<file path="config.mk">
export PLATFORM = asap7
export DESIGN_NAME = vram_port_arbiter
export DESIGN_NICKNAME = d
export VERILOG_FILES = /design/src/rtl/vram_arb_pkg.sv /design/src/rtl/rr_arbiter_2.sv /design/src/rtl/vram_port_arbiter.sv
export SDC_FILE = /design/constraint.sdc
export NUM_CORES = 1
export LEC_CHECK = 0
export ABC_AREA = 1
export CAP_MARGIN = 15
export CORE_MARGIN = 3
export CORE_UTILIZATION = 39
export CORNER = BC
export DETAILED_ROUTE_END_ITERATION = 12
export DONT_BUFFER_PORTS = 1
export SLEW_MARGIN = 20
export SYNTH_ARGS = -nofsm -noshare
export SYNTH_HDL_FRONTEND = slang
export SYNTH_SLANG_ARGS = --single-unit
</file>
<file path="constraint.sdc">
# times in ps, capacitances in fF
create_clock -name clk -period 278 [get_ports clk]
set_clock_uncertainty 5 [all_clocks]
set_input_delay 27.8 -clock clk [delete_from_list [all_inputs] [get_ports clk]]
set_output_delay 27.8 -clock clk [all_outputs]
set_load 5 [all_outputs]
</file>
<file path="src/rtl/vram_arb_pkg.sv">
// Shared encodings for the VRAM port arbiter: read-return tags and write-grant owner.
// No logic. Latency and backpressure are defined by the modules that import it.
package vram_arb_pkg;

    typedef enum logic [1:0] {
        TAG_NONE = 2'd0,
        TAG_VID  = 2'd1,
        TAG_CPU  = 2'd2
    } rd_tag_e;

    typedef enum logic {
        GRANT_CPU = 1'b0,
        GRANT_DMA = 1'b1
    } wr_grant_e;

endpackage

</file>
<file path="src/rtl/rr_arbiter_2.sv">
// Two-way round-robin arbiter (CPU/DMA). Grant is combinational, so there is no added latency.
// On a tie, the requester that was not granted last wins. The history register only moves on a grant.
module rr_arbiter_2
    import vram_arb_pkg::*;
(
    input  logic clk,
    input  logic rst,
    input  logic req_cpu_i,
    input  logic req_dma_i,
    output logic gnt_cpu_o,
    output logic gnt_dma_o
);

    wr_grant_e last_q, last_d;

    always_comb begin
        gnt_cpu_o = 1'b0;
        gnt_dma_o = 1'b0;
        last_d    = last_q;
        if (req_cpu_i && req_dma_i) begin
            if (last_q == GRANT_DMA) gnt_cpu_o = 1'b1;
            else                     gnt_dma_o = 1'b1;
        end else begin
            gnt_cpu_o = req_cpu_i;
            gnt_dma_o = req_dma_i;
        end
        if (gnt_cpu_o)      last_d = GRANT_CPU;
        else if (gnt_dma_o) last_d = GRANT_DMA;
    end

    // Resetting to DMA means the CPU wins the first tie.
    always_ff @(posedge clk or posedge rst) begin
        if (rst) last_q <= GRANT_DMA;
        else     last_q <= last_d;
    end

endmodule

</file>
<file path="src/rtl/vram_port_arbiter.sv">
// Shares a 1W/1R VRAM: the write port is round-robin between CPU and DMA. The read port gives video priority over the CPU, with a forced slot for a starved CPU.
// Readiness is combinational. Read data returns exactly 1 cycle after the grant and is steered by a tag. Same-address read/write collisions stall the read.
module vram_port_arbiter
    import vram_arb_pkg::*;
#(
    parameter  int SIZE         = 8,
    parameter  int DEPTH        = 8192,
    parameter  int STARVE_LIMIT = 4,
    localparam int ADDR_W       = $clog2(DEPTH)
) (
    input  logic              clk,
    input  logic              rst,
    input  logic              cpu_wr_valid,
    output logic              cpu_wr_ready,
    input  logic [ADDR_W-1:0] cpu_wr_addr,
    input  logic [SIZE-1:0]   cpu_wr_data,
    input  logic              dma_wr_valid,
    output logic              dma_wr_ready,
    input  logic [ADDR_W-1:0] dma_wr_addr,
    input  logic [SIZE-1:0]   dma_wr_data,
    input  logic              vid_rd_valid,
    output logic              vid_rd_ready,
    input  logic [ADDR_W-1:0] vid_rd_addr,
    output logic              vid_rd_data_valid,
    output logic [SIZE-1:0]   vid_rd_data,
    input  logic              cpu_rd_valid,
    output logic              cpu_rd_ready,
    input  logic [ADDR_W-1:0] cpu_rd_addr,
    output logic              cpu_rd_data_valid,
    output logic [SIZE-1:0]   cpu_rd_data,
    output logic [ADDR_W-1:0] ram_waddr,
    output logic [SIZE-1:0]   ram_write_data,
    output logic              ram_write_en,
    output logic [ADDR_W-1:0] ram_raddr,
    input  logic [SIZE-1:0]   ram_read_data
);

    logic              wr_gnt_cpu, wr_gnt_dma;
    logic              sel_cpu, sel_vid, rd_hazard;
    logic [ADDR_W-1:0] sel_addr;
    logic              rd_gnt_vid, rd_gnt_cpu;

    rd_tag_e           rd_tag_q, rd_tag_d;
    logic [3:0]        cpu_starve_q, cpu_starve_d;
    logic [ADDR_W-1:0] raddr_q, raddr_d;

    rr_arbiter_2 u_wr_arb (
        .clk       (clk),
        .rst       (rst),
        .req_cpu_i (cpu_wr_valid),
        .req_dma_i (dma_wr_valid),
        .gnt_cpu_o (wr_gnt_cpu),
        .gnt_dma_o (wr_gnt_dma)
    );

    always_comb begin
        ram_write_en   = 1'b0;
        ram_waddr      = '0;
        ram_write_data = '0;
        if (!rst && wr_gnt_cpu) begin
            ram_write_en   = 1'b1;
            ram_waddr      = cpu_wr_addr;
            ram_write_data = cpu_wr_data;
        end else if (!rst && wr_gnt_dma) begin
            ram_write_en   = 1'b1;
            ram_waddr      = dma_wr_addr;
            ram_write_data = dma_wr_data;
        end
        // During reset every requester is drained: ready mirrors valid, nothing reaches the RAM.
        cpu_wr_ready = rst ? cpu_wr_valid : wr_gnt_cpu;
        dma_wr_ready = rst ? dma_wr_valid : wr_gnt_dma;
    end

    always_comb begin
        sel_cpu    = cpu_rd_valid &&
                     (!vid_rd_valid || (cpu_starve_q >= 4'(STARVE_LIMIT)));
        sel_vid    = vid_rd_valid && !sel_cpu;
        sel_addr   = sel_cpu ? cpu_rd_addr : vid_rd_addr;
        rd_hazard  = ram_write_en && (sel_addr == ram_waddr);
        rd_gnt_vid = !rst && sel_vid && !rd_hazard;
        rd_gnt_cpu = !rst && sel_cpu && !rd_hazard;

        vid_rd_ready = rst ? vid_rd_valid : rd_gnt_vid;
        cpu_rd_ready = rst ? cpu_rd_valid : rd_gnt_cpu;

        raddr_d  = raddr_q;
        rd_tag_d = TAG_NONE;
        if (rd_gnt_vid) begin
            raddr_d  = vid_rd_addr;
            rd_tag_d = TAG_VID;
        end else if (rd_gnt_cpu) begin
            raddr_d  = cpu_rd_addr;
            rd_tag_d = TAG_CPU;
        end
        ram_raddr = raddr_d;

        // A hazard-blocked CPU read counts as a lost cycle, the same as losing to video.
        cpu_starve_d = cpu_starve_q;
        if (!cpu_rd_valid || rd_gnt_cpu) cpu_starve_d = '0;
        else if (cpu_starve_q != 4'hF)   cpu_starve_d = cpu_starve_q + 4'd1;
    end

    always_ff @(posedge clk or posedge rst) begin
        if (rst) begin
            rd_tag_q     <= TAG_NONE;
            cpu_starve_q <= '0;
            raddr_q      <= '0;
        end else begin
            rd_tag_q     <= rd_tag_d;
            cpu_starve_q <= cpu_starve_d;
            raddr_q      <= raddr_d;
        end
    end

    assign vid_rd_data_valid = (rd_tag_q == TAG_VID);
    assign cpu_rd_data_valid = (rd_tag_q == TAG_CPU);
    assign vid_rd_data       = ram_read_data;
    assign cpu_rd_data       = ram_read_data;

endmodule

</file>
<file path="asap7_excerpts/config.mk">
# Excerpt of asap7/config.mk
# A value set with ?= is a default, which the design's own settings replace.
export DONT_USE_CELLS          = *x1p*_ASAP7* *xp*_ASAP7*
export DONT_USE_CELLS          += SDF* ICG*
export MIN_ROUTING_LAYER       ?= M2
export MIN_CLK_ROUTING_LAYER   ?= M4
export MAX_ROUTING_LAYER       ?= M7
</file>
<file path="asap7_excerpts/tech.lef">
# Excerpt of asap7/lef/asap7_tech_1x_201209.lef
LAYER M2
  TYPE ROUTING ;
  DIRECTION HORIZONTAL ;
  WIDTH 0.018 ;
  PITCH 0.045 0.036 ;
END M2
LAYER M3
  TYPE ROUTING ;
  DIRECTION VERTICAL ;
  PITCH 0.036 ;
  WIDTH 0.018 ;
END M3
LAYER M4
  TYPE ROUTING ;
  DIRECTION HORIZONTAL ;
  PITCH 0.048 ;
  WIDTH 0.024 ;
END M4
LAYER M5
  TYPE ROUTING ;
  DIRECTION VERTICAL ;
  PITCH 0.048 ;
  WIDTH 0.024 ;
END M5
LAYER M6
  TYPE ROUTING ;
  DIRECTION HORIZONTAL ;
  PITCH 0.064 ;
  WIDTH 0.032 ;
END M6
LAYER M7
  TYPE ROUTING ;
  DIRECTION VERTICAL ;
  PITCH 0.064 ;
  WIDTH 0.032 ;
  TYPE ROUTING ;
  DIRECTION VERTICAL ;
END M7
# Excerpt of asap7/lef/asap7sc7p5t_28_R_1x_220121a.lef
SITE asap7sc7p5t
  CLASS CORE ;
  SIZE 0.054 BY 0.270 ;
END asap7sc7p5t
</file>
<file path="asap7_excerpts/setRC.tcl">
# Excerpt of asap7/setRC.tcl
# Resistance in kohm and capacitance in fF, per um of wire. Final timing uses extracted values instead.
set_layer_rc -layer M2 -resistance 4.62311E-02 -capacitance 1.84542E-01
set_layer_rc -layer M3 -resistance 3.63251E-02 -capacitance 1.53955E-01
set_layer_rc -layer M4 -resistance 2.03083E-02 -capacitance 1.89434E-01
set_layer_rc -layer M5 -resistance 1.93005E-02 -capacitance 1.71593E-01
set_layer_rc -layer M6 -resistance 1.18619E-02 -capacitance 1.76146E-01
set_layer_rc -layer M7 -resistance 1.25311E-02 -capacitance 1.47030E-01
set_wire_rc -signal -resistance 3.23151E-02 -capacitance 1.73323E-01
set_wire_rc -clock -resistance 5.13971E-02 -capacitance 1.44549E-01
</file>
<file path="asap7_excerpts/cells.lib">
/* Excerpt of the cell library that the flow read, with its values unchanged. It holds, for a
   selection of cell families, the type with the most instances after synthesis (run 1). It also
   covers part of the worst setup path after synthesis (run 1). Some of that path's arcs have their
   delay table, in full. The other tables are samples, cut to their first index points. All files
   have the units and conditions of the first. Other cells, attributes and tables are omitted. */
/* asap7/lib/NLDM/asap7sc7p5t_AO_RVT_FF_nldm_211120.lib.gz */
library (asap7sc7p5t_AO_RVT_FF_nldm_211120) {
  delay_model : table_lookup;
  capacitive_load_unit (1,ff);
  leakage_power_unit : "1pW";
  time_unit : "1ps";
  voltage_unit : "1V";
  nom_temperature : 0;
  nom_voltage : 0.77;
  operating_conditions (PVT_0P77V_0C) {
    process : 1;
    temperature : 0;
    voltage : 0.77;
  }
  power_lut_template (power_template_7x7_x1) {
    variable_1 : input_transition_time;
    variable_2 : total_output_net_capacitance;
  }
  cell (AOI21x1_ASAP7_75t_R) {
    area : 0.11664;
    leakage_power () {
      value : 80.7926;
    }
    pin (Y) {
      direction : output;
      function : "(!A1 * !B) + (!A2 * !B)";
      internal_power () {
        related_pin : "B";
        when : "(!A1 * !A2)";
        rise_power (power_template_7x7_x1) {
          index_1 ("5, 10");
          index_2 ("0.36, 0.72, 1.44");
          values ( \
            "0.3248, 0.329582, 0.334552", \
            "0.319334, 0.321987, 0.326667" \
          );
        }
      }
    }
    pin (A1) {
      direction : input;
      capacitance : 1.23979;
    }
    pin (A2) {
      direction : input;
      capacitance : 1.08977;
    }
    pin (B) {
      direction : input;
      capacitance : 1.24162;
    }
  }
}
/* asap7/lib/NLDM/asap7sc7p5t_INVBUF_RVT_FF_nldm_220122.lib.gz */
library (asap7sc7p5t_INVBUF_RVT_FF_nldm_211120) {
  lu_table_template (delay_template_7x7_x1) {
    variable_1 : input_net_transition;
    variable_2 : total_output_net_capacitance;
  }
  cell (BUFx12f_ASAP7_75t_R) {
    area : 0.26244;
    pin (Y) {
      direction : output;
      function : "A";
      timing () {
        related_pin : "A";
        timing_sense : positive_unate;
        timing_type : combinational;
        cell_rise (delay_template_7x7_x1) {
          index_1 ("5, 10, 20, 40, 80, 160, 320");
          index_2 ("5.76, 11.52, 23.04, 46.08, 92.16, 184.32, 368.64");
          values ( \
            "11.7695, 13.6289, 16.8438, 22.693, 33.9706, 56.3319, 100.961", \
            "13.2901, 15.1454, 18.3575, 24.2125, 35.4957, 57.8589, 102.44", \
            "15.7783, 17.655, 20.8807, 26.7487, 38.0435, 60.4112, 105.031", \
            "19.1883, 21.0962, 24.3763, 30.2871, 41.639, 64.019, 108.627", \
            "23.5832, 25.5927, 28.9187, 34.8112, 46.1412, 68.6625, 113.301", \
            "29.0419, 31.2327, 34.75, 40.7354, 52.1633, 74.497, 118.995", \
            "35.1259, 37.5945, 41.4923, 47.8605, 59.261, 81.5759, 126.105" \
          );
        }
      }
    }
    pin (A) {
      direction : input;
      capacitance : 2.60175;
    }
  }
  cell (INVx1_ASAP7_75t_R) {
    area : 0.04374;
    leakage_power () {
      value : 32.6162;
    }
    pin (Y) {
      direction : output;
      function : "!A";
    }
    pin (A) {
      direction : input;
      capacitance : 0.683716;
    }
  }
  cell (INVx3_ASAP7_75t_R) {
    area : 0.0729;
    pin (Y) {
      direction : output;
      function : "!A";
      timing () {
        related_pin : "A";
        timing_sense : negative_unate;
        timing_type : combinational;
        cell_fall (delay_template_7x7_x1) {
          index_1 ("5, 10, 20, 40, 80, 160, 320");
          index_2 ("1.44, 2.88, 5.76, 11.52, 23.04, 46.08, 92.16");
          values ( \
            "3.94595, 5.15738, 7.41293, 11.901, 20.8236, 38.685, 74.3975", \
            "4.88319, 6.47355, 8.99894, 13.435, 22.4194, 40.3153, 75.9561", \
            "6.05869, 8.23703, 11.5694, 16.7122, 25.6521, 43.4184, 79.0566", \
            "7.5174, 10.3766, 14.8628, 21.7159, 32.1808, 49.7489, 85.6011", \
            "9.16174, 12.9761, 18.9832, 28.1473, 41.9186, 62.8259, 98.5197", \
            "10.7417, 15.8353, 23.78, 36.1412, 54.7289, 82.2742, 124.39", \
            "11.5176, 18.3699, 29.0326, 45.4385, 70.5542, 107.662, 162.674" \
          );
        }
      }
    }
    pin (A) {
      direction : input;
      capacitance : 1.95945;
    }
  }
}
/* asap7/lib/NLDM/asap7sc7p5t_SIMPLE_RVT_FF_nldm_211120.lib.gz */
library (asap7sc7p5t_SIMPLE_RVT_FF_nldm_250407) {
  lu_table_template (delay_template_7x7) {
    variable_1 : input_net_transition;
    variable_2 : total_output_net_capacitance;
  }
  cell (NOR2x1_ASAP7_75t_R) {
    area : 0.08748;
    cell_leakage_power : 45.8729;
    leakage_power () {
      value : 45.8729;
    }
    pin (Y) {
      direction : output;
      function : "(!A * !B)";
    }
    pin (A) {
      direction : input;
      capacitance : 1.08944;
    }
    pin (B) {
      direction : input;
      capacitance : 1.10419;
    }
  }
  cell (NOR3x2_ASAP7_75t_R) {
    area : 0.2916;
    pin (Y) {
      direction : output;
      function : "(!A * !B * !C)";
      timing () {
        related_pin : "C";
        timing_sense : negative_unate;
        timing_type : combinational;
        cell_fall (delay_template_7x7) {
          index_1 ("5, 10, 20, 40, 80, 160, 320");
          index_2 ("1.44, 2.88, 5.76, 11.52, 23.04, 46.08, 92.16");
          values ( \
            "9.5658, 11.486, 15.128, 22.1304, 35.822, 62.924, 117.016", \
            "11.0577, 12.9944, 16.6526, 23.6663, 37.3771, 64.5186, 118.567", \
            "14.0305, 16.0939, 19.7973, 26.8468, 40.5748, 67.7164, 121.797", \
            "18.3537, 20.9608, 25.5269, 33.2368, 47.0577, 74.1546, 128.262", \
            "24.3578, 27.6612, 33.521, 43.4611, 59.6897, 87.2028, 141.247", \
            "32.8107, 37.0689, 44.5721, 57.4603, 78.4954, 112.044, 167.407", \
            "45.5188, 50.8905, 60.3829, 76.9221, 104.347, 147.966, 216.319" \
          );
        }
      }
    }
    pin (A) {
      direction : input;
      capacitance : 2.90047;
    }
    pin (B) {
      direction : input;
      capacitance : 2.83544;
    }
    pin (C) {
      direction : input;
      capacitance : 2.63188;
    }
  }
}
</file>
## Cells and area after synthesis (run 1), for the excerpt's cell types

Cells by type:

| library cell | count | area of all instances (um^2) |
|---|---|---|
| INVx1 | 47 | 2.056 |
| AOI21x1 | 40 | 4.666 |
| NOR2x1 | 35 | 3.062 |
| BUFx12f | 3 | 0.787 |
| NOR3x2 | 1 | 0.292 |
| INVx3 | 1 | 0.073 |
| types not in the excerpt (25) | 153 | 23.561 |
| total | 280 | 34.496 |

## Worst setup path after synthesis (run 1), arc by arc

OpenSTA, ideal clock, no wires.

| launch | value |
|---|---|
| path type | reg-to-output |
| launch clock arrival | 0.0 ps |

Arcs:

| library cell | arc | edges | input slew (ps) | output load (fF) | cell delay (ps) |
|---|---|---|---|---|---|
| DFFASRHQNx1 | CLK->QN | rise->rise | 0.0 | 5.25 | 52.7 |
| INVx3 | A->Y | rise->fall | 40.9 | 2.31 | 9.3 |
| OAI21x1 | A1->Y | fall->rise | 11.9 | 10.31 | 34.3 |
| BUFx12f | A->Y | rise->rise | 64.4 | 17.26 | 25.5 |
| NOR2x2 | B->Y | rise->fall | 15.1 | 1.10 | 7.5 |
| NOR2x1 | B->Y | fall->rise | 8.8 | 1.08 | 8.0 |
| XOR2x2 | B->Y | rise->fall | 10.5 | 2.04 | 21.2 |
| NAND2x2 | A->Y | fall->rise | 10.7 | 2.52 | 11.1 |
| NOR3x2 | C->Y | rise->fall | 13.4 | 2.48 | 13.5 |
| AOI21x1 | A1->Y | fall->rise | 15.9 | 9.61 | 32.5 |
| INVx5 | A->Y | rise->fall | 60.1 | 8.06 | 15.2 |
| BUFx12f | A->Y | fall->fall | 20.0 | 22.22 | 21.4 |
| NAND2x2 | B->Y | fall->rise | 14.9 | 1.22 | 8.7 |
| AOI21x1 | A1->Y | rise->fall | 10.4 | 5.62 | 17.8 |

| end of the path | value |
|---|---|
| arrival | 278.8 ps |
| required time | 245.2 ps |
| slack | -33.6 ps |

==> metrics.txt, run 1 <==
# TYPE chip_impl_metric gauge
chip_impl_info{name="run_status",value="complete, but fails checks"} 1
chip_impl_info{name="failed_checks",value="negative hold slack, negative setup slack"} 1
chip_impl_metric{name="power.leakage",unit="nW"} 25.8
chip_impl_metric{name="io_buffer_count",unit=""} 0
chip_impl_metric{name="post-layout-total-power",unit="uW"} 415
chip_impl_metric{name="grtUsagem4",unit=""} 0.0548
chip_impl_metric{name="chipHeight",unit="um"} 15.4
chip_impl_metric{name="worst_slew_pin_slew",unit="ps"} 59.5
chip_impl_info{name="clock-root-buffer",value="BUFx2_ASAP7_75t_R"} 1
chip_impl_metric{name="fp.coreArea",unit="um^2"} 83.2
chip_impl_info{name="rsz_0062_raised_after_global_routing",value="yes"} 1
chip_impl_metric{name="drv_cap",unit=""} 0
chip_impl_metric{name="worst-endpoint-required",unit="ps"} 245
chip_impl_metric{name="drt_first_pass_iters",unit=""} 4
chip_impl_metric{name="post_dp_cell_area",unit="um^2"} 38.4
chip_impl_metric{name="final_layout_size_suffix_gt1_frac",unit=""} 0.402
chip_impl_info{name="min_path_type",value="in2reg"} 1
chip_impl_metric{name="worstPathMaxFanout",unit=""} 7
chip_impl_metric{name="drt-vias-per-instance",unit=""} 6.22
chip_impl_metric{name="clock_latency",unit="ps"} 35
chip_impl_metric{name="cts_made_buffers",unit=""} 3
chip_impl_metric{name="layout.nets",unit=""} 430
chip_impl_metric{name="clock-sinks",unit=""} 20
chip_impl_metric{name="ios",unit=""} 139
chip_impl_metric{name="ant_nets",unit=""} 0
chip_impl_info{name="source_of_the_worst_register_to_register_timing_path",value="cpu_starve_q[2]"} 1
chip_impl_metric{name="number_of_inserted_diodes",unit=""} 0
chip_impl_metric{name="floorplan.die_area",unit="um^2"} 237
chip_impl_metric{name="worst_slack",unit="ps"} -57.1
chip_impl_info{name="ys_dominant_reg_cell",value="DFFASRHQNx1_ASAP7_75t_R"} 1
chip_impl_info{name="min_from",value="cpu_rd_valid"} 1
chip_impl_metric{name="via_count",unit=""} 2562
chip_impl_metric{name="dp_worst_setup_slack",unit="ps"} -21.4
chip_impl_metric{name="route.detailed.wl_per_inst",unit="um"} 2.52
chip_impl_metric{name="clk_pin_slew_worst_paths",unit="ps"} 26
chip_impl_info{name="hold_end",value="cpu_starve_q[3]"} 1
chip_impl_metric{name="fill_cell_count",unit=""} 425
chip_impl_metric{name="worst_ir_drop_vdd",unit="mV"} 2.68
chip_impl_metric{name="timing.reg2reg.setup_slack",unit="ps"} -8
chip_impl_metric{name="finalHoldViolCount",unit=""} 1
chip_impl_metric{name="area_growth",unit="%"} 22.5
chip_impl_metric{name="ctsLongestPathBuffers",unit=""} 2
chip_impl_metric{name="maxClockFrequency",unit="GHz"} 2.98
chip_impl_metric{name="finish.instance_area",unit="um^2"} 42.3
chip_impl_info{name="worst_setup_path_start_kind",value="register"} 1
chip_impl_metric{name="floorplan.initialDensity",unit=""} 0.414
chip_impl_metric{name="worstRegToRegCells",unit=""} 13
chip_impl_metric{name="totalNegativeSetupSlack",unit="ps"} -880
chip_impl_metric{name="grt_usage",unit=""} 0.0508
chip_impl_metric{name="synthDistinctLibCells",unit=""} 31
chip_impl_metric{name="relSlewSlack",unit=""} 0.814
chip_impl_info{name="worstSetupPathType",value="reg2out"} 1
chip_impl_info{name="tritoncts",value="done"} 1
chip_impl_metric{name="detail_route.iter0.violations",unit=""} 40
chip_impl_info{name="layout_commonest_cell",value="INVx1_ASAP7_75t_R"} 1
chip_impl_metric{name="final_max_slew_viol_count",unit=""} 0
chip_impl_metric{name="cts_htree_levels",unit=""} 1
chip_impl_metric{name="ys_seq_elements",unit=""} 20
chip_impl_metric{name="worst_hold_path.num_cells",unit=""} 2
chip_impl_metric{name="number_of_remaining_drc_errors",unit=""} 0
chip_impl_metric{name="ys.warnings.count",unit=""} 1
chip_impl_info{name="timing.critical_path.to_type",value="primary output"} 1
chip_impl_metric{name="part_of_the_yosys_area_used_for_sequential_elements",unit=""} 0.220
chip_impl_metric{name="maximum_number_of_pins_on_one_net_before_global_route_repair",unit=""} 22
chip_impl_metric{name="detailedPlacementHpwl",unit="um"} 890
chip_impl_info{name="layout.cells.most_common_list",value="INVx1_ASAP7_75t_R (46), AOI21x1_ASAP7_75t_R (40), BUFx3_ASAP7_75t_R (39), NOR2x1_ASAP7_75t_R (35), BUFx2_ASAP7_75t_R (21)"} 1
chip_impl_metric{name="rows",unit=""} 33
chip_impl_metric{name="wire_length_of_the_first_global_routing_pass",unit="um"} 1500
chip_impl_info{name="layer_with_the_highest_usage",value="M2"} 1
chip_impl_metric{name="synthesis.instances",unit=""} 280
chip_impl_metric{name="grtUsagem2",unit=""} 0.0824
chip_impl_info{name="regToRegEndpoint",value="raddr_q[10]"} 1
chip_impl_metric{name="power_density",unit="nW/um^2"} 9830
chip_impl_metric{name="period_minus_slack",unit="ps"} 335
chip_impl_metric{name="die-width",unit="um"} 15.4
chip_impl_metric{name="post_synth.cell_area_avg",unit="um^2"} 0.123
chip_impl_metric{name="finalWeightedCongestion",unit=""} 0.537
chip_impl_metric{name="first_global_vias",unit=""} 2484
chip_impl_metric{name="overflow_after_grt",unit=""} 0
chip_impl_metric{name="async_reset_ff_frac",unit=""} 1.00
chip_impl_metric{name="finalSetupViolations",unit=""} 28
chip_impl_metric{name="layout_worst_path_cycle_share",unit=""} 1.21
chip_impl_metric{name="wirelength",unit="um"} 1040
chip_impl_metric{name="critPathArrivalTime",unit="ps"} 302
chip_impl_metric{name="gr-usage-m3",unit=""} 0.0815
chip_impl_metric{name="whs",unit="ps"} -7.23
chip_impl_metric{name="netlist_area",unit="um^2"} 34.5
==> cell families (layout without fill, tap and decap cells) <==
logic type,Yosys count,count (layout),synth area share
AO/OA/AOI/OAI,72,72,0.241
flip-flops,20,20,0.220
AND/OR/NAND/NOR,94,95,0.316
XOR/XNOR,12,12,0.0562
buffers and inverters,81,127,0.165
other,1,20,0.00127
==> power breakdown <==
part           internal (mW)  switching, mW  leakage, nW
registers              0.108        0.00648         2.31
logic                 0.0973          0.154         23.4
clock network         0.0148         0.0349        0.130
==> critical path: stages, from the launching register on <==
cell	delay [ps]
DFFASRHQNx1_ASAP7_75t_R	54
BUFx3_ASAP7_75t_R	21
NAND3x2_ASAP7_75t_R	13
BUFx6f_ASAP7_75t_R	17
AOI21x1_ASAP7_75t_R	8
NOR2x1_ASAP7_75t_R	10
XOR2x2_ASAP7_75t_R	25
NOR2x1_ASAP7_75t_R	8
NAND2x1_ASAP7_75t_R	10
NOR2x1_ASAP7_75t_R	13
AOI21x1_ASAP7_75t_R	26
BUFx3_ASAP7_75t_R	26
AOI21x1_ASAP7_75t_R	9
AOI21x1_ASAP7_75t_R	23
==> through the flow <==
stage                util  instances
floorplan               -        299
global placement    0.461        376
detailed placement  0.461        376
CTS                 0.498        404
global route        0.508        412
finish              0.508        412
==> flip-flops by register name, indices dropped and copies added (netlist names) <==
register / cells
u_wr_arb.last_q: 1
rd_tag_q: 2
cpu_starve_q: 4
raddr_q: 13
==> final cells by class <==
type,instances,area (um^2),share of cell area
multi-input cells,179,22.2,0.524
flip-flops and latches,20,7.58,0.179
repair buffers,72,7.03,0.166
inverters,52,2.48,0.0586
well taps,66,1.92,0.0455
tie cells,20,0.875,0.0207
clock buffers,3,0.219,0.00517
==> synth_stat cells (2+ instances only) <==
library cell | count | area, um^2
AO21x1_ASAP7_75t_R | 2 | 0.175
INVx1_ASAP7_75t_R | 47 | 2.06
OA21x2_ASAP7_75t_R | 4 | 0.408
AO32x1_ASAP7_75t_R | 8 | 0.933
OAI22x1_ASAP7_75t_R | 2 | 0.292
BUFx6f_ASAP7_75t_R | 6 | 0.875
BUFx2_ASAP7_75t_R | 18 | 1.31
AOI21x1_ASAP7_75t_R | 40 | 4.67
INVx2_ASAP7_75t_R | 2 | 0.117
XOR2x2_ASAP7_75t_R | 11 | 1.76
NAND3x1_ASAP7_75t_R | 12 | 1.92
NOR2x1_ASAP7_75t_R | 35 | 3.06
NAND2x1_ASAP7_75t_R | 9 | 0.787
BUFx12f_ASAP7_75t_R | 3 | 0.787
OAI21x1_ASAP7_75t_R | 15 | 1.75
DFFASRHQNx1_ASAP7_75t_R | 20 | 7.58
AND2x2_ASAP7_75t_R | 10 | 0.875
NOR2x2_ASAP7_75t_R | 6 | 0.875
NAND2x2_ASAP7_75t_R | 18 | 2.62
==> worst max-delay path by stage <==
stage	start	to	slack, ps	cells past startpoint
after floorplan	u_wr_arb.last_q	ram_raddr[0]	-33	13
after global placement	cpu_starve_q[2]	ram_raddr[4]	-16	13
after detailed placement	cpu_starve_q[2]	ram_raddr[5]	-21	13
after CTS	cpu_starve_q[2]	ram_raddr[3]	-57	13
after global routing	cpu_starve_q[2]	ram_raddr[9]	-69	13
final	cpu_starve_q[2]	ram_raddr[3]	-57	13
==> per-layer routing <==
| layer | up-vias | routed length, um |
|---|---|---|
| M2 | 1305 | 309 |
| M3 | 199 | 398 |
| M1 | 972 | - |
| M6 | 0 | 0 |
| M5 | 3 | 118 |
| M4 | 83 | 214 |
| M7 | - | 0 |
==> timing repair <==
item                                   4_1_cts  5_1_grt
endpoints found under the hold margin       31        9
resized for setup                            6        7
cloned                                       2        0
hold buffers                                13        8
setup buffers                               10        0
pin swaps                                   24       10
setup endpoints to repair                   28       31
(Power assumes the default switching activity.)
==> inputs of run 2 (changes only) <==
--- a/config.mk
+++ b/config.mk
@@ -5,10 +5,9 @@
 export SDC_FILE = /design/constraint.sdc
 export NUM_CORES = 1
 export LEC_CHECK = 0
-export ABC_AREA = 1
 export CAP_MARGIN = 15
 export CORE_MARGIN = 3
-export CORE_UTILIZATION = 39
+export CORE_UTILIZATION = 40
 export CORNER = BC
 export DETAILED_ROUTE_END_ITERATION = 12
 export DONT_BUFFER_PORTS = 1
==> run 2 against run 1 <==
  * The flow finishes with violations (negative setup slack)
  * Critical path type unchanged
  * Synthesized cell count fell by 14%
  * Fmax is 8.5% lower
  * Largest power group unchanged
  * Global-route usage up 0.48 points
==> metrics.txt, run 2 <==
# TYPE chip_impl_metric gauge
chip_impl_info{name="run_status",value="complete, but fails checks"} 1
chip_impl_info{name="failed_checks",value="negative setup slack"} 1
chip_impl_metric{name="first_global_vias",unit=""} 2544
chip_impl_metric{name="post_dp_cell_area",unit="um^2"} 35.4
chip_impl_metric{name="async_reset_ff_frac",unit=""} 1.00
chip_impl_metric{name="share_seq_of_total_power",unit=""} 0.293
chip_impl_metric{name="power_density",unit="nW/um^2"} 10500
chip_impl_metric{name="critPathArrivalTime",unit="ps"} 334
chip_impl_metric{name="detail_route.iter0.violations",unit=""} 69
chip_impl_metric{name="clock_latency",unit="ps"} 35
chip_impl_metric{name="finalWeightedCongestion",unit=""} 0.565
chip_impl_metric{name="worstRegToRegCells",unit=""} 11
chip_impl_metric{name="worst_ir_drop_vdd",unit="mV"} 2.64
chip_impl_metric{name="synthDistinctLibCells",unit=""} 32
chip_impl_metric{name="relSlewSlack",unit=""} 0.691
chip_impl_metric{name="final_max_slew_viol_count",unit=""} 0
chip_impl_metric{name="ctsLongestPathBuffers",unit=""} 2
chip_impl_metric{name="clock-sinks",unit=""} 20
chip_impl_metric{name="period_minus_slack",unit="ps"} 366
chip_impl_metric{name="wirelength",unit="um"} 1050
chip_impl_metric{name="finalSetupViolations",unit=""} 32
chip_impl_metric{name="netlist_area",unit="um^2"} 30.4
chip_impl_metric{name="synthesis.instances",unit=""} 242
chip_impl_metric{name="ys_seq_elements",unit=""} 20
chip_impl_metric{name="final_layout_size_suffix_gt1_frac",unit=""} 0.406
chip_impl_metric{name="ios",unit=""} 139
chip_impl_metric{name="clk_pin_slew_worst_paths",unit="ps"} 27
chip_impl_metric{name="post-layout-total-power",unit="uW"} 386
chip_impl_metric{name="wire_length_of_the_first_global_routing_pass",unit="um"} 1470
chip_impl_info{name="timing.critical_path.to_type",value="primary output"} 1
chip_impl_metric{name="layout.nets",unit=""} 376
chip_impl_metric{name="maxClockFrequency",unit="GHz"} 2.73
chip_impl_metric{name="layout_worst_path_cycle_share",unit=""} 1.32
chip_impl_info{name="synthDominantAreaCellType",value="DFFASRHQNx1_ASAP7_75t_R"} 1
chip_impl_metric{name="floorplan.die_area",unit="um^2"} 217
chip_impl_metric{name="worst_slack",unit="ps"} -88.3
chip_impl_metric{name="switching_share",unit=""} 0.387
chip_impl_metric{name="part_of_the_yosys_area_used_for_sequential_elements",unit=""} 0.249
chip_impl_metric{name="power.leakage",unit="nW"} 21.4
chip_impl_info{name="post-synth-top-count-cell",value="AO32x1_ASAP7_75t_R"} 1
chip_impl_metric{name="grt_usage",unit=""} 0.0556
chip_impl_info{name="layout_commonest_cell",value="BUFx3_ASAP7_75t_R"} 1
chip_impl_metric{name="worst_hold_path.num_cells",unit=""} 3
chip_impl_info{name="rsz_0062_raised_after_global_routing",value="yes"} 1
chip_impl_metric{name="worst-endpoint-required",unit="ps"} 245
chip_impl_info{name="largest_regs",value="raddr_q (13), cpu_starve_q (4), rd_tag_q (2)"} 1
chip_impl_metric{name="detailedPlacementHpwl",unit="um"} 885
chip_impl_info{name="worstSetupPathType",value="reg2out"} 1
chip_impl_metric{name="drv_cap",unit=""} 0
chip_impl_metric{name="ys.warnings.count",unit=""} 1
chip_impl_metric{name="power_switching",unit="uW"} 149
chip_impl_metric{name="yosys_top_cell_area_share",unit=""} 0.249
chip_impl_metric{name="finish.instance_area",unit="um^2"} 36.6
chip_impl_metric{name="dp.cells",unit=""} 341
chip_impl_info{name="hold_end",value="u_wr_arb.last_q"} 1
chip_impl_info{name="source_of_the_worst_register_to_register_timing_path",value="cpu_starve_q[2]"} 1
chip_impl_metric{name="chipHeight",unit="um"} 14.7
chip_impl_info{name="layout.cells.most_common_list",value="BUFx3_ASAP7_75t_R (53), AO32x1_ASAP7_75t_R (34), INVx1_ASAP7_75t_R (32), DFFASRHQNx1_ASAP7_75t_R (20), TIEHIx1_ASAP7_75t_R (20)"} 1
chip_impl_metric{name="number_of_remaining_drc_errors",unit=""} 0
chip_impl_metric{name="finalHoldViolCount",unit=""} 0
chip_impl_metric{name="power.internal",unit="uW"} 236
chip_impl_metric{name="drt_first_pass_iters",unit=""} 4
chip_impl_metric{name="floorplan.initialDensity",unit=""} 0.418
chip_impl_metric{name="worstPathMaxFanout",unit=""} 13
chip_impl_info{name="tritoncts",value="done"} 1
chip_impl_info{name="ys_top_cells_by_area",value="DFFASRHQNx1_ASAP7_75t_R (25%), AO32x1_ASAP7_75t_R (13%), AOI221x1_ASAP7_75t_R (8.7%)"} 1
chip_impl_metric{name="worst_slew_pin_slew",unit="ps"} 99.0
chip_impl_metric{name="die-width",unit="um"} 14.7
chip_impl_metric{name="route.detailed.wl_per_inst",unit="um"} 2.96
chip_impl_metric{name="timing.reg2reg.setup_slack",unit="ps"} -37
chip_impl_info{name="worst_setup_path_start_kind",value="register"} 1
chip_impl_metric{name="cts_made_buffers",unit=""} 3
chip_impl_metric{name="maximum_number_of_pins_on_one_net_before_global_route_repair",unit=""} 25
chip_impl_metric{name="rows",unit=""} 31
chip_impl_metric{name="number_of_inserted_diodes",unit=""} 0
chip_impl_metric{name="drt-vias-per-instance",unit=""} 7.47
chip_impl_metric{name="fin_cells",unit=""} 355
chip_impl_metric{name="p_clk_frac",unit=""} 0.171
chip_impl_metric{name="ant_nets",unit=""} 0
chip_impl_info{name="ys_dominant_reg_cell",value="DFFASRHQNx1_ASAP7_75t_R"} 1
chip_impl_info{name="min_from",value="cpu_wr_valid"} 1
chip_impl_metric{name="overflow_after_grt",unit=""} 0
chip_impl_metric{name="comb_power_share",unit=""} 0.536
chip_impl_info{name="min_path_type",value="in2reg"} 1
chip_impl_info{name="worst_setup_path_startpoint",value="cpu_starve_q[2]"} 1
chip_impl_info{name="largest-register",value="raddr_q"} 1
chip_impl_metric{name="max_reg_flops",unit=""} 13
chip_impl_metric{name="via_count",unit=""} 2653
chip_impl_info{name="clock-root-buffer",value="BUFx2_ASAP7_75t_R"} 1
chip_impl_info{name="ys_top_cells_by_count",value="AO32x1_ASAP7_75t_R (34), BUFx2_ASAP7_75t_R (32), INVx1_ASAP7_75t_R (32)"} 1
chip_impl_metric{name="area_growth",unit="%"} 20.2
chip_impl_metric{name="cts_htree_levels",unit=""} 1
chip_impl_metric{name="post_synth.cell_area_avg",unit="um^2"} 0.126
chip_impl_info{name="regToRegEndpoint",value="raddr_q[9]"} 1
chip_impl_metric{name="io_buffer_count",unit=""} 0
chip_impl_metric{name="fp.coreArea",unit="um^2"} 72.8
run 2: changes by cell type after synthesis, moves of 12 or more:
cell | previous run | this run
AND3x1_ASAP7_75t_R | 1 | 14
AOI221x1_ASAP7_75t_R | 0 | 13
NOR2x1_ASAP7_75t_R | 35 | 6
NAND2x2_ASAP7_75t_R | 18 | 1
AO32x1_ASAP7_75t_R | 8 | 34
AO21x1_ASAP7_75t_R | 2 | 14
BUFx2_ASAP7_75t_R | 18 | 32
OAI21x1_ASAP7_75t_R | 15 | 2
INVx1_ASAP7_75t_R | 47 | 32
AOI21x1_ASAP7_75t_R | 40 | 0
NAND3x1_ASAP7_75t_R | 12 | 0
run 2: power by group through the flow:
| stage | Combinational, mW | Clock [mW] | Sequential [mW] |
|---|---|---|---|
| 6_report | 0.207 | 0.0659 | 0.113 |
| 4_1_cts | 0.209 | 0.0671 | 0.113 |
| 3_5_place_dp | 0.204 | 0 | 0.116 |
| 3_3_place_gp | 0.203 | 0 | 0.115 |
| 5_1_grt | 0.216 | 0.0694 | 0.114 |
| 2_1_floorplan | 0.169 | 0 | 0.114 |
run 2: cells by family (layout without fill, tap and decap cells):
| group | count (synthesis) | count (layout) | share of synthesized area |
|---|---|---|---|
| AOI/OAI and AO/OA | 70 | 70 | 0.290 |
| DFF | 20 | 20 | 0.249 |
| and+or+nand+nor | 50 | 51 | 0.165 |
| xor gates and xnor gates | 22 | 22 | 0.116 |
| other | 1 | 20 | 0.00144 |
| buffers and inverters | 79 | 110 | 0.179 |
run 2: how the worst max path moves through the flow:
stage,to,slack (ps),cells past startpoint
final,ram_raddr[9],-88,11
after global routing,ram_raddr[11],-94,11
after CTS,ram_raddr[5],-83,11
after detailed placement,ram_raddr[2],-41,10
after global placement,ram_raddr[11],-38,10
after floorplan,ram_raddr[9],-47,11
run 2: critical path, stage by stage, from the launching register on:
cell and delay, ps:
DFFASRHQNx1_ASAP7_75t_R 55, NAND3x2_ASAP7_75t_R 25, BUFx6f_ASAP7_75t_R 18, AND3x1_ASAP7_75t_R 18, AO21x1_ASAP7_75t_R 14, XOR2x2_ASAP7_75t_R 21, OR5x1_ASAP7_75t_R 32, OR4x1_ASAP7_75t_R 31
BUFx6f_ASAP7_75t_R 19, AO32x1_ASAP7_75t_R 26, AOI221x1_ASAP7_75t_R 14, BUFx6f_ASAP7_75t_R 19
run 2: metrics by stage:
step           hold WS (ps)  utilization  setup TNS (ps)  setup WS [ps]
2_1_floorplan          27.2            -           -1078          -47.3
3_3_place_gp           24.3        0.486            -837          -38.3
3_5_place_dp           24.8        0.486            -910          -40.8
4_1_cts               0.114        0.503           -1640          -83.1
5_1_grt               0.214        0.503           -1947          -93.6
6_report               1.52        0.503           -1743          -88.3
run 2: final cells by class:
| cell class | count | area [um^2] |
|---|---|---|
| fill | 412 | 36.2 |
| multi-input combinational | 143 | 17.5 |
| sequential | 20 | 7.58 |
| timing repair buffer | 72 | 6.90 |
| tap | 62 | 1.81 |
| inverter | 34 | 1.53 |
| tie | 20 | 0.875 |
| clock buffer | 4 | 0.394 |
run 2: layer usage:
layer | global-route usage | share of wire | wire [um] | vias up
M3 | 0.0953 | 0.40 | 419 | 209
M1 | - | - | - | 940
M5 | 0.0539 | 0.19 | 196 | 6
M6 | 0.000845 | 0.00095 | 1 | 0
M4 | 0.0409 | 0.15 | 153 | 107
M2 | 0.0886 | 0.27 | 281 | 1391
M7 | 0 | 0 | 0 | -
run 2: timing repair:
| action | 4_1_cts | 5_1_grt |
|---|---|---|
| pin swaps | 3 | 1 |
| hold endpoints to repair | 18 | 0 |
| setup buffers | 1 | 0 |
| setup endpoints to repair | 32 | 33 |
| resized for setup | 1 | 1 |
| cloned | 2 | 0 |
| hold buffers | 7 | 0 |
==> inputs of run 3 (changes only) <==
--- a/config.mk
+++ b/config.mk
@@ -5,12 +5,14 @@
 export SDC_FILE = /design/constraint.sdc
 export NUM_CORES = 1
 export LEC_CHECK = 0
+export ABC_CLOCK_PERIOD_IN_PS = 278
 export CAP_MARGIN = 15
 export CORE_MARGIN = 3
 export CORE_UTILIZATION = 40
 export CORNER = BC
 export DETAILED_ROUTE_END_ITERATION = 12
 export DONT_BUFFER_PORTS = 1
+export MAX_ROUTING_LAYER = M5
 export SLEW_MARGIN = 20
 export SYNTH_ARGS = -nofsm -noshare
 export SYNTH_HDL_FRONTEND = slang
==> run 3 against run 2 <==
  * The run ends with negative hold slack, negative setup slack unresolved
  * Wire length decreased by 0.67%
  * Hold slack got worse by 20 ps
  * Design area decreased by 1.2%
  * Utilization decreased by 0.62 points
  * Final cell count decreased by 1.1%
  * Total power decreased by 3.3%
  * Register-to-register slack improved by 5 ps
  * Non-clock buffer count decreased by 3
  * Critical endpoint unchanged
  * Die area unchanged
  * Sequential share of layout area increased by 0.26 points
==> metrics.txt, run 3 (synthesized netlist as in run 2, its figures left out) <==
# TYPE chip_impl_metric gauge
chip_impl_info{name="run_status",value="complete, but fails checks"} 1
chip_impl_info{name="failed_checks",value="negative hold slack, negative setup slack"} 1
chip_impl_metric{name="relSlewSlack",unit=""} 0.689
chip_impl_metric{name="route.detailed.wl_per_inst",unit="um"} 2.98
chip_impl_metric{name="grtUsagem4",unit=""} 0.0411
chip_impl_metric{name="ctsLongestPathBuffers",unit=""} 2
chip_impl_info{name="clock-root-buffer",value="BUFx2_ASAP7_75t_R"} 1
chip_impl_metric{name="grtUsagem2",unit=""} 0.0903
chip_impl_metric{name="dp_worst_setup_slack",unit="ps"} -41.2
chip_impl_metric{name="fill_cell_count",unit=""} 394
chip_impl_metric{name="finish.instance_area",unit="um^2"} 36.1
chip_impl_metric{name="finish.utilization",unit=""} 0.496
chip_impl_metric{name="finalWeightedCongestion",unit=""} 0.621
chip_impl_metric{name="worst_hold_path.num_cells",unit=""} 1
chip_impl_metric{name="max_reg_flops",unit=""} 13
chip_impl_metric{name="gr-usage-m3",unit=""} 0.106
chip_impl_metric{name="worstPathMaxFanout",unit=""} 13
chip_impl_metric{name="worst_slew_pin_slew",unit="ps"} 99.4
chip_impl_metric{name="cts_htree_levels",unit=""} 1
chip_impl_metric{name="final-seq-area",unit="um^2"} 7.58
chip_impl_metric{name="clock_latency",unit="ps"} 36
chip_impl_metric{name="number_of_inserted_diodes",unit=""} 0
chip_impl_info{name="worstSetupPathType",value="reg2out"} 1
chip_impl_metric{name="fin_cells",unit=""} 351
chip_impl_info{name="min_path_type",value="in2reg"} 1
chip_impl_metric{name="final_max_slew_viol_count",unit=""} 0
chip_impl_metric{name="worst-endpoint-required",unit="ps"} 245
chip_impl_metric{name="maximum_number_of_pins_on_one_net_before_global_route_repair",unit=""} 24
chip_impl_metric{name="drv_cap",unit=""} 0
chip_impl_info{name="tritoncts",value="done"} 1
chip_impl_metric{name="maxClockFrequency",unit="GHz"} 2.76
chip_impl_metric{name="drt_first_pass_iters",unit=""} 4
chip_impl_metric{name="worst_ir_drop_vdd",unit="mV"} 2.56
chip_impl_metric{name="final_layout_size_suffix_gt1_frac",unit=""} 0.401
chip_impl_metric{name="detailedPlacementHpwl",unit="um"} 886
chip_impl_metric{name="wire_length_of_the_first_global_routing_pass",unit="um"} 1480
chip_impl_metric{name="worst_slack",unit="ps"} -84.2
chip_impl_metric{name="grt_usage",unit=""} 0.0721
chip_impl_metric{name="rows",unit=""} 31
chip_impl_metric{name="clock-sinks",unit=""} 20
chip_impl_metric{name="whs",unit="ps"} -18.3
chip_impl_metric{name="worstRegToRegCells",unit=""} 11
chip_impl_metric{name="post_dp_cell_area",unit="um^2"} 35.4
chip_impl_metric{name="io_buffer_count",unit=""} 0
chip_impl_info{name="layer_with_the_highest_usage",value="M3"} 1
chip_impl_info{name="timing.critical_path.to_type",value="primary output"} 1
chip_impl_metric{name="detail_route.iter0.violations",unit=""} 81
chip_impl_metric{name="combined_area_of_the_multi_input_logic_cells",unit="um^2"} 17.4
chip_impl_metric{name="wirelength",unit="um"} 1050
chip_impl_metric{name="layout_worst_path_cycle_share",unit=""} 1.30
chip_impl_metric{name="die-width",unit="um"} 14.7
chip_impl_metric{name="power_density",unit="nW/um^2"} 10300
chip_impl_metric{name="clk_pin_slew_worst_paths",unit="ps"} 29
chip_impl_metric{name="overflow_after_grt",unit=""} 0
chip_impl_metric{name="ant_nets",unit=""} 0
chip_impl_info{name="worst_setup_path_startpoint",value="cpu_starve_q[3]"} 1
chip_impl_metric{name="finalHoldViolCount",unit=""} 4
chip_impl_info{name="layout.cells.most_common_list",value="BUFx3_ASAP7_75t_R (51), AO32x1_ASAP7_75t_R (34), INVx1_ASAP7_75t_R (32), DFFASRHQNx1_ASAP7_75t_R (20), TIEHIx1_ASAP7_75t_R (20)"} 1
chip_impl_metric{name="area_growth",unit="%"} 18.7
chip_impl_metric{name="first_global_vias",unit=""} 2503
chip_impl_info{name="regToRegEndpoint",value="raddr_q[9]"} 1
chip_impl_metric{name="totalNegativeSetupSlack",unit="ps"} -1658
chip_impl_info{name="worst_setup_path_start_kind",value="register"} 1
chip_impl_metric{name="chipHeight",unit="um"} 14.7
chip_impl_metric{name="layout.nets",unit=""} 372
chip_impl_metric{name="critPathArrivalTime",unit="ps"} 329
chip_impl_metric{name="cts_made_buffers",unit=""} 3
chip_impl_metric{name="fp.coreArea",unit="um^2"} 72.8
chip_impl_metric{name="floorplan.die_area",unit="um^2"} 217
chip_impl_info{name="rsz_0062_raised_after_global_routing",value="yes"} 1
chip_impl_metric{name="power.leakage",unit="nW"} 20.9
chip_impl_metric{name="floorplan.initialDensity",unit=""} 0.418
chip_impl_metric{name="number_of_remaining_drc_errors",unit=""} 0
chip_impl_metric{name="post-layout-total-power",unit="uW"} 373
chip_impl_metric{name="hold_buffers",unit=""} 5
chip_impl_metric{name="postCtsSetupBuffers",unit=""} 0
chip_impl_metric{name="via_count",unit=""} 2594
chip_impl_metric{name="finalSetupViolations",unit=""} 32
chip_impl_metric{name="timing.reg2reg.setup_slack",unit="ps"} -32
chip_impl_metric{name="period_minus_slack",unit="ps"} 362
chip_impl_info{name="source_of_the_worst_register_to_register_timing_path",value="cpu_starve_q[3]"} 1
chip_impl_info{name="layout_commonest_cell",value="BUFx3_ASAP7_75t_R"} 1
chip_impl_metric{name="dp.cells",unit=""} 341
chip_impl_info{name="largest-register",value="raddr_q"} 1
chip_impl_info{name="hold_end",value="cpu_starve_q[1]"} 1
chip_impl_info{name="largest_regs",value="raddr_q (13), cpu_starve_q (4), rd_tag_q (2)"} 1
chip_impl_info{name="min_from",value="cpu_rd_valid"} 1
chip_impl_metric{name="ios",unit=""} 139
chip_impl_metric{name="drt-vias-per-instance",unit=""} 7.39
==> run 3: changes by cell type in the layout (fill, tap and decap cells not counted), sizes merged <==
| cell | before | now |
|---|---|---|
| BUF | 76 | 72 |
| AND4 | 8 | 7 |
| INV | 34 | 35 |
==> run 3: worst max path at each step <==
stage               endpoint
3_5_place_dp    ram_raddr[7]
4_1_cts         ram_raddr[7]
5_1_grt         ram_raddr[7]
2_1_floorplan   ram_raddr[9]
3_3_place_gp   ram_raddr[11]
6_report        ram_raddr[9]
==> run 3: metal layers <==
| layer | part of all wire | wire (um) |
|---|---|---|
| M2 | 0.27 | 286 |
| M5 | 0.15 | 159 |
| M4 | 0.14 | 149 |
| M3 | 0.43 | 450 |
| M7 | 0 | 0 |
| M6 | 0 | 0 |
==> run 3: what timing repair did <==
action                     4_1_cts  5_1_grt
setup endpoints to repair       32       33
hold endpoints to repair        25        4
cloned                           1        0
pin swaps                        4        2
resized for setup                1        0
==> run 3: report_power, final <==
group          internal [mW]  leakage, nW  switching [mW]  total, mW
Clock                 0.0168        0.179          0.0380     0.0549
Sequential             0.103         2.37         0.00983      0.113
Combinational          0.101         18.4           0.104      0.205
==> run 3: area by class of cell <==
type	count	area share
clock buffers	3	0.00605
flip-flops and latches	20	0.210
multi-input cells	142	0.481
inverters	34	0.0424
repair buffers	69	0.184
clock inverters	1	0.00202
tie cells	20	0.0242
well taps	62	0.0500
==> run 3: worst max-delay path, cell delays in order (launching register included) <==
cell,delay (ps)
DFFASRHQNx1_ASAP7_75t_R,55
NAND3x2_ASAP7_75t_R,25
BUFx2_ASAP7_75t_R,22
AND3x1_ASAP7_75t_R,18
AO21x1_ASAP7_75t_R,15
XOR2x2_ASAP7_75t_R,20
OR4x1_ASAP7_75t_R,26
OR4x1_ASAP7_75t_R,31
BUFx6f_ASAP7_75t_R,18
AO32x1_ASAP7_75t_R,26
AOI221x1_ASAP7_75t_R,14
BUFx6f_ASAP7_75t_R,19
